**src/rtl/csr_file.sv**
```systemverilog
// rtl/csr_file.sv - machine-mode CSR file with trap/mret sequencing; optional mcycle via CSR_MCYCLE_EN
`ifndef XLEN
`define XLEN 32
`endif
`ifndef HART_ID_W
`define HART_ID_W 8
`endif

module csr_file #(
    parameter logic [`XLEN-1:0] MTVEC_RST = 32'h0000_0000
) (
    input  logic                  clk,
    input  logic                  rst_n,
    input  logic [`HART_ID_W-1:0] hart_id,
    input  logic                  csr_req,
    input  logic [1:0]            csr_op,
    input  logic [11:0]           csr_addr,
    input  logic [`XLEN-1:0]      csr_wdata,
    output logic [`XLEN-1:0]      csr_rdata,
    output logic                  csr_illegal,
    input  logic                  trap_commit,
    input  logic [`XLEN-1:0]      trap_mepc,
    input  logic [`XLEN-1:0]      trap_mcause,
    input  logic                  mret,
    output logic [`XLEN-1:0]      mepc_o,
    output logic [`XLEN-1:0]      mtvec,
    output logic [`XLEN-1:0]      mstatus,
    output logic [`XLEN-1:0]      mie,
    output logic [`XLEN-1:0]      mip,
    input  logic                  ext_irq
);
    localparam int XLEN = `XLEN;

    localparam logic [11:0] ADDR_MSTATUS  = 12'h300;
    localparam logic [11:0] ADDR_MIE      = 12'h304;
    localparam logic [11:0] ADDR_MTVEC    = 12'h305;
    localparam logic [11:0] ADDR_MSCRATCH = 12'h340;
    localparam logic [11:0] ADDR_MEPC     = 12'h341;
    localparam logic [11:0] ADDR_MCAUSE   = 12'h342;
    localparam logic [11:0] ADDR_MIP      = 12'h344;
    localparam logic [11:0] ADDR_MHARTID  = 12'hF14;
`ifdef CSR_MCYCLE_EN
    localparam logic [11:0] ADDR_MCYCLE   = 12'hB00;
    localparam logic [11:0] ADDR_MCYCLEH  = 12'hB80;
`endif

    localparam logic [1:0] OP_READ = 2'b00;
    localparam logic [1:0] OP_RW   = 2'b01;
    localparam logic [1:0] OP_RS   = 2'b10;

    localparam logic [XLEN-1:0] ALIGN_MASK = {{(XLEN-2){1'b1}}, 2'b00};

    logic            mstatus_mie_q, mstatus_mie_d;
    logic            mstatus_mpie_q, mstatus_mpie_d;
    logic            mie_meie_q, mie_meie_d;
    logic [XLEN-1:0] mtvec_q, mtvec_d;
    logic [XLEN-1:0] mscratch_q, mscratch_d;
    logic [XLEN-1:0] mepc_q, mepc_d;
    logic [XLEN-1:0] mcause_q, mcause_d;
    logic            irq_meta_q, irq_sync_q;
`ifdef CSR_MCYCLE_EN
    logic [63:0]     mcycle_q, mcycle_d;
`endif

    logic [XLEN-1:0] rd_val;
    logic [XLEN-1:0] wr_val;
    logic            mapped;
    logic            read_only;
    logic            wr_en;

    assign mstatus = {{(XLEN-13){1'b0}}, 2'b11, 3'b000, mstatus_mpie_q, 3'b000, mstatus_mie_q, 3'b000};
    assign mie     = {{(XLEN-12){1'b0}}, mie_meie_q, 11'b0};
    assign mip     = {{(XLEN-12){1'b0}}, irq_sync_q, 11'b0};
    assign mtvec   = mtvec_q;
    assign mepc_o  = mepc_q;

    always_comb begin
        rd_val = '0;
        mapped = 1'b1;
        case (csr_addr)
            ADDR_MSTATUS:  rd_val = mstatus;
            ADDR_MIE:      rd_val = mie;
            ADDR_MTVEC:    rd_val = mtvec_q;
            ADDR_MSCRATCH: rd_val = mscratch_q;
            ADDR_MEPC:     rd_val = mepc_q;
            ADDR_MCAUSE:   rd_val = mcause_q;
            ADDR_MIP:      rd_val = mip;
            ADDR_MHARTID:  rd_val = {{(XLEN-`HART_ID_W){1'b0}}, hart_id};
`ifdef CSR_MCYCLE_EN
            ADDR_MCYCLE:   rd_val = mcycle_q[31:0];
            ADDR_MCYCLEH:  rd_val = mcycle_q[63:32];
`endif
            default:       mapped = 1'b0;
        endcase
    end

    assign read_only   = (csr_addr == ADDR_MHARTID) || (csr_addr == ADDR_MIP);
    assign csr_illegal = csr_req && (!mapped || ((csr_op != OP_READ) && read_only));
    assign csr_rdata   = csr_illegal ? '0 : rd_val;

    always_comb begin
        case (csr_op)
            OP_RW:   wr_val = csr_wdata;
            OP_RS:   wr_val = rd_val | csr_wdata;
            default: wr_val = rd_val & ~csr_wdata;
        endcase
    end

    // Trap entry and mret each suppress a same-cycle CSR write completely.
    assign wr_en = csr_req && !csr_illegal && (csr_op != OP_READ) && !trap_commit && !mret;

    always_comb begin
        mstatus_mie_d  = mstatus_mie_q;
        mstatus_mpie_d = mstatus_mpie_q;
        mie_meie_d     = mie_meie_q;
        mtvec_d        = mtvec_q;
        mscratch_d     = mscratch_q;
        mepc_d         = mepc_q;
        mcause_d       = mcause_q;
        if (trap_commit) begin
            mepc_d         = trap_mepc & ALIGN_MASK;
            mcause_d       = trap_mcause;
            mstatus_mpie_d = mstatus_mie_q;
            mstatus_mie_d  = 1'b0;
        end else if (mret) begin
            mstatus_mie_d  = mstatus_mpie_q;
            mstatus_mpie_d = 1'b1;
        end else if (wr_en) begin
            case (csr_addr)
                ADDR_MSTATUS: begin
                    mstatus_mie_d  = wr_val[3];
                    mstatus_mpie_d = wr_val[7];
                end
                ADDR_MIE:      mie_meie_d = wr_val[11];
                ADDR_MTVEC:    mtvec_d    = wr_val & ALIGN_MASK;
                ADDR_MSCRATCH: mscratch_d = wr_val;
                ADDR_MEPC:     mepc_d     = wr_val & ALIGN_MASK;
                ADDR_MCAUSE:   mcause_d   = wr_val;
                default: ;
            endcase
        end
    end

`ifdef CSR_MCYCLE_EN
    // A write to either half replaces it and skips that cycle's increment.
    always_comb begin
        mcycle_d = mcycle_q + 64'd1;
        if (wr_en && (csr_addr == ADDR_MCYCLE)) begin
            mcycle_d = {mcycle_q[63:32], wr_val};
        end else if (wr_en && (csr_addr == ADDR_MCYCLEH)) begin
            mcycle_d = {wr_val, mcycle_q[31:0]};
        end
    end

    always_ff @(posedge clk or negedge rst_n) begin
        if (!rst_n) begin
            mcycle_q <= '0;
        end else begin
            mcycle_q <= mcycle_d;
        end
    end
`endif

    always_ff @(posedge clk or negedge rst_n) begin
        if (!rst_n) begin
            mstatus_mie_q  <= 1'b0;
            mstatus_mpie_q <= 1'b0;
            mie_meie_q     <= 1'b0;
            mtvec_q        <= MTVEC_RST & ALIGN_MASK;
            mscratch_q     <= '0;
            mepc_q         <= '0;
            mcause_q       <= '0;
            irq_meta_q     <= 1'b0;
            irq_sync_q     <= 1'b0;
        end else begin
            mstatus_mie_q  <= mstatus_mie_d;
            mstatus_mpie_q <= mstatus_mpie_d;
            mie_meie_q     <= mie_meie_d;
            mtvec_q        <= mtvec_d;
            mscratch_q     <= mscratch_d;
            mepc_q         <= mepc_d;
            mcause_q       <= mcause_d;
            irq_meta_q     <= ext_irq;
            irq_sync_q     <= irq_meta_q;
        end
    end

endmodule
```
**config.mk**
```make
export PLATFORM = asap7
export DESIGN_NAME = csr_file
export DESIGN_NICKNAME = d
export VERILOG_FILES = /design/src/rtl/csr_file.sv
export SDC_FILE = /design/constraint.sdc
export NUM_CORES = 1
export LEC_CHECK = 0
export BUFFER_PORTS_ARGS = -buffer_cell BUFx2_ASAP7_75t_R
export CORE_AREA = 1.5 1.5 18.7 18.9
export CORNER = BC
export CTS_CLUSTER_SIZE = 20
export DETAILED_ROUTE_END_ITERATION = 16
export DIE_AREA = 0 0 20.2 20.4
export PLACE_DENSITY = 0.78
export SYNTH_ARGS = -nofsm -noshare
export SYNTH_HDL_FRONTEND = slang
export SYNTH_SLANG_ARGS = --single-unit
```
**constraint.sdc**
```tcl
# times in ps, capacitances in fF
create_clock -name clk -period 710 [get_ports clk]
set_clock_uncertainty 15 [all_clocks]
set_input_delay 35.5 -clock clk [delete_from_list [all_inputs] [get_ports clk]]
set_output_delay 35.5 -clock clk [all_outputs]
set_load 2 [all_outputs]
```
==> reports/metrics.cfg, run 1 <==
[run_status]
status = complete, but fails checks
violations = hold timing

[grt]
grt_pass1_wl_um = 6418
grt_start_max_net_pins = 67
grt_use_total = 0.1241
grt_pass1_vias = 11980
gr-total-overflow = 0

[floorplan]
initial_utilization = 0.4885
core_um2 = 296.7
die_area_um2 = 412.1
rows = 64
die-height_um = 20.40
die_x_um = 20.20
io_pins = 317

[sta]
period_needed_ps = 443.5
rsz0062_at_grt = no
slew_headroom = 0.2039
setup_viol_count_final = 0
timing.fmax_mhz = 2255
slew_viol_final = 0
min_period_over_period = 0.6247
holdWs_ps = -0.6306
setup_tns_ps = 0
tightest_slew_ps = 254.8
hold_viol = 4

[clock_tree]
clock_latency_ps = 64
cts.repair.resized = 0
cts_tree = built
cts_sinks = 129
clkTransAtPathRegs_ps = 12
hold_buffers = 227
cts_buffer_depth = 2
htree_num_levels = 4
cts_buffers = 17
postCtsSetupRepairBufs = 0
cts_root_buffer = BUFx4

[pwr]
power_density_nw_per_um2 = 4230
peakVddDrop_mv = 1.658
leakagePower_nw = 100.4
p_total_uw = 771.7

[routing]
wl_m4_um = 695
via_per_inst = 7.378
wl_per_cell_um = 2.478
route.m3.wl_um = 2114
num_vias = 12970
dr.pass1.iters = 5
wirelength_m2_um = 1326
highest_layer = M5
drc = 0
drt-total-wl_um = 4357
ant_nets = 0
drt_iter0_drc = 364

[critical_path]
cp_slowest_cell = OR5x2
worstPathMaxFanout = 60
max_stage_delay_ps = 140
cp_num_buf_inv = 2
crit_family = simple AND/OR/NAND/NOR gates
worst-setup-path-type = in -> reg
required_ps = 739
r2r_start = mscratch_q[4]
r2r_slack_ps = 494
r2r_cells = 7
worstPathArrival_ps = 473
endpoint_kind = flop
r2r_end = mepc_o[4]
path_cells = BUFx2 > OR4x1 > OR4x1 > OR5x2 > AND3x1 > AOI21x1 > OA31x2 > BUFx2
start_kind = primary input

[finish]
syn_to_final_growth_pct = 25.85
layout_common_cells = BUFx2 (445), INVx1 (150), TIEHIx1 (131)
layout-drive-gt1-share = 0.4699
final.fill_count = 1475
diodes = 0
stdcell_area_um2 = 182.4
final_common_cell = BUFx2
final_nets = 1741
final_util = 0.6148

[job]
drv_cap = 0

[yosys]
ys_seq_elements = 129
syn_inst = 1116
synth_seq_area_share = 0.3374
syn_area_um2 = 145.0
avgSynthCellArea_um2 = 0.1299
ys_types = 41
yosys_warnings = 1

[placed_design]
portBuffers = 218
placed_area_um2 = 160.2
hpwlAfterDp_um = 2829
gp_congestion = 0.5981

[worst_hold_path]
min_path_type = in -> async

## worst reg2reg max path, stage delays in order, from the launching register on
cell and delay (ps):
DFFASRHQNx1 43, OR5x1 35, OA31x2 22, AOI21x1 11, OA31x2 31, OR3x1 14
OA211x2 20, BUFx2 14
## metrics by stage
| step | hold slack, ps | instances | setup slack, ps |
|---|---|---|---|
| after floorplan | 3.597 | 1339 | 453.7 |
| after global placement | 16.35 | 1498 | 229.1 |
| after CTS | 0.2112 | 1758 | 277.8 |
| after global routing | 0.8688 | 1758 | 266.2 |
| final | -0.6306 | 1758 | 266.5 |
| after detailed placement | 17.32 | 1499 | 227.6 |
## sequential cells by signal (all words and copies together) (netlist names)
name,count
irq_meta_q,1
mie_meie_q,1
mscratch_q,32
mstatus_mie_q,1
mstatus_mpie_q,1
irq_sync_q,1
mtvec,30
mcause_q,32
mepc_o,30
## Yosys cell counts
master	n	area, um2
AOI211x1	1	0.1750
AND3x1	45	3.937
NOR3x1	1	0.1604
AO33x2	3	0.4374
NAND3x1	6	0.9623
TIELOx1	1	0.04374
BUFx6f	9	1.312
OAI21x1	15	1.750
OA221x2	1	0.2333
AO22x1	4	0.5249
AOI21x1	40	4.666
TIEHIx1	1	0.04374
OR2x2	11	0.9623
BUFx3	12	1.050
OA21x2	115	11.74
AO221x1	6	0.8748
OA31x2	31	6.780
AO32x1	1	0.1166
AO21x1	64	5.599
OA222x2	2	0.3499
OR4x1	18	1.837
AND4x1	16	1.633
AO211x2	1	0.2333
OAI22x1	6	0.8748
OR3x1	14	1.225
OA22x2	18	2.624
BUFx4f	3	0.3499
OR5x1	9	1.050
AND5x1	3	0.3499
NOR2x1	12	1.050
NAND2x1	64	5.599
AND2x2	10	0.8748
XNOR2x2	32	5.132
INVx1	151	6.605
OA211x2	30	3.499
INVx2	1	0.05832
AOI22x1	37	5.395
DFFASRHQNx1	129	48.90
AO222x2	2	0.3499
BUFx2	168	12.25
OA33x2	23	3.353
## power by group
part | internal [mW] | total, mW | switching, mW
combinational | 0.101 | 0.205 | 0.104
sequential | 0.227 | 0.239 | 0.0121
clock | 0.211 | 0.328 | 0.117
total | 0.539 | 0.772 | 0.233
## layer usage
metal / vias to the layer above / global-route usage
M1: 4594 / -
M4: 227 / 0.04847
M5: 0 / 0.03560
M2: 6855 / 0.2602
M3: 1294 / 0.2602
M7: - / 0
M6: 0 / 0
## worst max path at each step
stage                           start              to  cells past startpoint  slack, ps
after floorplan           csr_addr[3]      mepc_o[26]                     11        454
after global placement    csr_addr[4]  mscratch_q[10]                      7        229
after detailed placement  csr_addr[4]  mscratch_q[10]                      7        228
after CTS                 csr_addr[4]      mepc_o[18]                      8        278
after global routing      csr_addr[4]      mepc_o[16]                      8        266
final                     csr_addr[4]      mepc_o[16]                      8        266
## layout make-up
cell class,count,area (um2),area share
Inverter,152,6.678,0.03660
Clock buffer,27,5.307,0.02909
Sequential cell,129,48.90,0.2681
Tie cell,225,9.842,0.05395
Timing Repair Buffer,451,33.18,0.1819
Tap cell,128,3.732,0.02046
Multi-Input combinational cell,641,74.37,0.4077
Clock inverter,5,0.4082,0.002238
## kinds of logic (layout without fill, tap and decap cells)
| family | count (synthesis) | in the layout | share of synthesized area |
|---|---|---|---|
| AO/OA/AOI/OAI | 400 | 400 | 0.3420 |
| buffers and inverters | 344 | 635 | 0.1492 |
| AND/OR/NAND/NOR | 209 | 209 | 0.1355 |
| flip-flops | 129 | 129 | 0.3374 |
| XOR/XNOR | 32 | 32 | 0.03541 |
| other | 2 | 225 | 0.0006035 |
(Power assumes the default switching activity.)
==> run 2, diff against run 1 <==
Clock period 710 ps to 425 ps, I/O delays scaled along.
==> run 2 against run 1 <==
  * The run ends with slew limit unresolved
  * Worst hold slack improved by 1.3 ps
  * Final area increased by 4.3%
  * Non-clock buffer count increased by 117
  * Clock power increased by 47%
  * Global-route usage increased by 0.47 points
  * Via count increased by 5.4%
  * Power increased by 61%
  * Register-to-register slack got worse by 290 ps
  * Setup slack got worse by 150 ps
  * Critical path type is now in -> out
  * Highest routed layer is now M6
==> reports/metrics.cfg, run 2 (same netlist as run 1, synthesis figures left out) <==
[grt]
grt_pass1_wl_um = 6690
grt_use_total = 0.1288
gr-total-overflow = 0
grt_start_max_net_pins = 111
grt_pass1_vias = 12480

[floorplan]
initial_utilization = 0.4885
io_pins = 317
rows = 64
die_x_um = 20.20
core_um2 = 296.7
die_area_um2 = 412.1
die-height_um = 20.40

[routing]
dr.pass1.iters = 4
highest_layer = M6
wl_per_cell_um = 2.439
wl_m4_um = 677
num_vias = 13680
ant_nets = 0
drt_iter0_drc = 359
drt-total-wl_um = 4570
via_per_inst = 7.297
drc = 0
route.m3.wl_um = 2259
wirelength_m2_um = 1373

[worst_hold_path]
min_path_type = in -> reg

[sta]
rsz0062_at_grt = no
period_needed_ps = 306.5
hold_viol = 0
timing.final.ws_setup_ps = 118.5
timing.fmax_mhz = 3263
slew_headroom = -0.3086
tightest_slew_ps = 418.7
min_period_over_period = 0.7211
setup_viol_count_final = 0
holdWs_ps = 0.6902
setup_tns_ps = 0
slew_viol_final = 67

[finish]
final.fill_count = 1409
final_common_cell = BUFx2
layout-drive-gt1-share = 0.5052
stdcell_area_um2 = 190.3
diodes = 0
layout_common_cells = BUFx2 (545), INVx1 (150), TIEHIx1 (131)
top_regs = mcause_q (32), mscratch_q (32)
final_util = 0.6413
final_nets = 1858
syn_to_final_growth_pct = 31.27
final_cells = 1874

[job]
drv_cap = 0

[critical_path]
worstPathArrival_ps = 270
cp_slowest_cell = OR4x1
worst-setup-path-type = in -> out
max_stage_delay_ps = 58
path_cells = BUFx2 > OR4x1 > OR4x1 > BUFx3 > OR3x1 > OA211x2 > NOR2x1 > BUFx2
cp_num_buf_inv = 3
crit_family = simple AND/OR/NAND/NOR gates
worstPathMaxFanout = 21
required_ps = 389
endpoint_kind = primary output
start_kind = primary input

[clock_tree]
postCtsSetupRepairBufs = 0
htree_num_levels = 4
cts_root_buffer = BUFx4
cts_sinks = 129
cts_buffers = 17
clkTransAtPathRegs_ps = 13
clock_latency_ps = 63
cts_buffer_depth = 2
cts_tree = built
cts.repair.resized = 0
hold_buffers = 311

[pwr]
peakVddDrop_mv = 2.567
leakagePower_nw = 106.1
power_density_nw_per_um2 = 6549
p_total_mw = 1.246

[placed_design]
hpwlAfterDp_um = 2943
gp_congestion = 0.6049
portBuffers = 218
placed_area_um2 = 161.5
dp_cells = 1515
place_ws_ps = 89.25

[run_status]
status = complete, but fails checks
violations = slew limit

run 2: per-layer routing:
layer	GRT usage	up-vias
M7	0	-
M6	0	0
M5	0.04460	4
M4	0.04273	255
M3	0.2750	1388
M2	0.2646	7201
M1	-	4827
run 2: cell type report:
cell class / count / area, um2 / share of cell area
clock buffer: 19 / 3.835 / 0.02015
clock inverter: 12 / 1.006 / 0.005287
inverter: 152 / 6.678 / 0.03509
multi-input combinational: 641 / 74.37 / 0.3909
sequential: 129 / 48.90 / 0.2570
tap: 128 / 3.732 / 0.01962
tie: 225 / 9.842 / 0.05172
timing repair buffer: 568 / 41.92 / 0.2203
run 2: path summary, 6_finish.rpt:
path	start	to	slack (ps)	cells past startpoint
setup / recovery	csr_addr[4]	csr_rdata[2]	119	8
setup reg to reg	mscratch_q[4]	mepc_o[4]	208	7
hold reg to reg	irq_meta_q	irq_sync_q	17	1
hold / removal	csr_wdata[12]	mscratch_q[12]	0.7	6
min in group asynchronous	rst_n	mtvec[4]	2	5
max in group asynchronous	rst_n	mscratch_q[0]	273	5
run 2: power breakdown:
part / total (mW) / internal (mW) / switching (mW) / leakage (nW)
logic: 0.363 / 0.182 / 0.182 / 86.6
clock network: 0.482 / 0.270 / 0.212 / 4.40
registers: 0.401 / 0.380 / 0.0204 / 15.2
run 2: worst reg2reg max path, stage delays in order (launching register included):
cell         delay, ps
DFFASRHQNx1         45
OR5x1               36
OA31x2              22
AOI21x1             11
OA31x2              30
OR3x1               14
OA211x2             19
BUFx2               14
==> run 3, diff against run 2 <==
Settings changed: ABC_AREA set to 1, CORE_AREA 1.5 1.5 18.7 18.9 to 1.5 1.5 19.2 19.4, DIE_AREA 0 0 20.2 20.4 to 0 0 20.7 20.9, PLACE_DENSITY 0.78 to 0.77.
Clock period 425 ps to 300 ps, I/O delays scaled along.
==> run 3 against run 2 <==
  * The run now ends clean
  * Via count grew 0.83%
  * Combinational power grew 40%
  * Synthesized cell count up 17%
  * Clock power is 46% higher
  * Non-clock buffer count up 109
  * Area after synthesis is 5.8% higher
  * Critical path depth up 4
  * Wire length shrank 4.8%
  * Critical endpoint is now csr_rdata[11]
==> reports/metrics.cfg, run 3 <==
[critical_path]
crit_end = csr_rdata[11]
cp_slowest_cell = AND5x1
crit_top_cell = BUFx2
start_kind = primary input
max_stage_delay_ps = 30
endpoint_kind = primary output
r2r_end = mcause_q[7]
path_cells = BUFx2 > BUFx2 > AND2x2 > NAND2x2 > NOR2x2 > NAND2x1 > BUFx6f > NOR2x1 > AOI21x1 > AND5x1 > NOR2x1 > BUFx2
r2r_slack_ps = 94
worst-setup-path-type = in -> out
r2r_cells = 9
worstPathArrival_ps = 234
required_ps = 270
r2r_start = mstatus_mpie_q
worstPathMaxFanout = 25
crit_path_start = csr_addr[8]

[yosys]
synth_most_common_cell = NOR2x1
syn_area_um2 = 153.4
synth_seq_area_share = 0.3187
yosys.area.top_type = DFFASRHQNx1
ys_seq_elements = 129
yosys_warnings = 1
ys_types = 25
syn_inst = 1311
synthArstFlopShare = 1.000
ys_top_cells_by_count = NOR2x1 (304), INVx1 (180), NAND2x1 (168)
avgSynthCellArea_um2 = 0.1170
yosys.area.top_type_share = 0.3187
netlist_top_cells_area = DFFASRHQNx1 (32%), NOR2x1 (17%), AOI21x1 (10%)
yosys_most_used_dff = DFFASRHQNx1

[finish]
layout_common_cells = BUFx2 (637), NOR2x1 (303), INVx1 (180)
final_util = 0.6845
final_nets = 2194
layout-drive-gt1-share = 0.3951
final_cells = 2213
stdcell_area_um2 = 212.1
diodes = 0
syn_to_final_growth_pct = 38.25
final.fill_count = 1478
top_regs = mcause_q (32), mscratch_q (32)
final_common_cell = BUFx2

[floorplan]
rows = 65
die-height_um = 20.90
die_area_um2 = 432.6
core_um2 = 309.9
io_pins = 317
die_x_um = 20.70
initial_utilization = 0.4951

[placed_design]
place_ws_ps = 16.51
dp_cells = 1762
hpwlAfterDp_um = 2867
portBuffers = 218
placed_area_um2 = 176.1
gp_congestion = 0.5501

[pwr]
pwr-share-comb = 0.300
p_int_mw = 1.084
clkPwrFrac = 0.417
seqPwrFrac = 0.283
peakVddDrop_mv = 4.218
p_sw_frac = 0.3591
leakagePower_nw = 116.6
p_sw_uw = 607.6
p_total_mw = 1.692
power_density_nw_per_um2 = 7978

[grt]
grt_pass1_wl_um = 6526
grt_pass1_vias = 13060
grt_use_total = 0.1173
gr-total-overflow = 0
grt_start_max_net_pins = 104

[clock_tree]
cts_sinks = 129
cts_root_buffer = BUFx4
clock_latency_ps = 63
cts_buffer_depth = 2
cts_tree = built
clkTransAtPathRegs_ps = 13
htree_num_levels = 4
cts_buffers = 17
cts.repair.resized = 0

[sta]
slew_headroom = 0.5217
holdWs_ps = 2.085
setup_viol_count_final = 0
setup_tns_ps = 0
timing.final.ws_setup_ps = 35.53
rsz0062_at_grt = no
hold_viol = 0
tightest_slew_ps = 153.1
timing.fmax_mhz = 3781
slew_viol_final = 0
min_period_over_period = 0.8816
period_needed_ps = 264.5

[routing]
via_per_inst = 6.230
wl_per_cell_um = 1.966
drc = 0
route.m3.wl_um = 2264
drt-total-wl_um = 4350
drt_iter0_drc = 124
wl_m4_um = 555
wirelength_m2_um = 1328
ant_nets = 0
num_vias = 13790
dr.pass1.iters = 4

[job]
drv_cap = 0

[worst_hold_path]
min_path_type = in -> reg

[run_status]
status = complete, no violations

## run 3: cell count changes after synthesis, sizes merged, moves of 62 or more
| cell | previous run | this run |
|---|---|---|
| NAND2 | 64 | 172 |
| AOI21 | 40 | 133 |
| OA21 | 115 | 14 |
| NOR2 | 12 | 309 |
| AO21 | 64 | 2 |
| AND2 | 10 | 84 |
## run 3: per-layer routing
layer / track usage / share of wire / up-vias
M7: 0 / 0 / -
M6: 0 / 0 / 0
M5: 0.03131 / 0.046 / 2
M4: 0.03618 / 0.13 / 221
M3: 0.2589 / 0.52 / 1075
M2: 0.2408 / 0.31 / 7289
M1: - / - / 5201
## run 3: worst min path at each step
stage / from / to / slack [ps] / depth (start not counted)
2_1_floorplan: rst_n / irq_meta_q / -17 / 0
3_3_place_gp: ext_irq / irq_meta_q / 1 / 1
3_5_place_dp: ext_irq / irq_meta_q / 1 / 1
4_1_cts: ext_irq / irq_meta_q / -43 / 3
5_1_grt: hart_id[1] / mscratch_q[1] / 0.2 / 8
6_report: csr_wdata[13] / mtvec[13] / 2 / 8
## run 3: cell type report
type	instances	area (um2)	share of cell area
Sequential cell	129	48.90	0.2305
Tap cell	130	3.791	0.01787
Timing Repair Buffer	677	51.29	0.2418
Clock inverter	12	1.589	0.007492
Clock buffer	20	3.907	0.01842
Inverter	180	7.873	0.03712
Tie cell	225	9.842	0.04640
Multi-Input combinational cell	840	84.91	0.4003
## run 3: power by group through the flow
stage	clock network, mW	registers, mW	logic (mW)
floorplan	0	0.486	0.286
finish	0.705	0.479	0.508
global route	0.731	0.480	0.530
CTS	0.711	0.479	0.480
detailed placement	0	0.488	0.358
global placement	0	0.488	0.355
## run 3: worst max-delay path: cells and delay by family
family	cells	cell delay, ps
AND/OR/NAND/NOR	7	131
buffers and inverters	4	69
AO/OA/AOI/OAI	1	12
## run 3: cell families after synthesis
| logic type | synth area share |
|---|---|
| AO/OA/AOI/OAI | 0.1789 |
| buffers and inverters | 0.1285 |
| flip-flops | 0.3187 |
| other | 0.0005702 |
| AND/OR/NAND/NOR | 0.3733 |
## run 3: timing repair
| item | in CTS | in global routing |
|---|---|---|
| setup buffers | 0 | 0 |
| setup endpoints to repair | 0 | 0 |
| hold buffers | 360 | 59 |
| endpoints found under the hold margin | 195 | 50 |
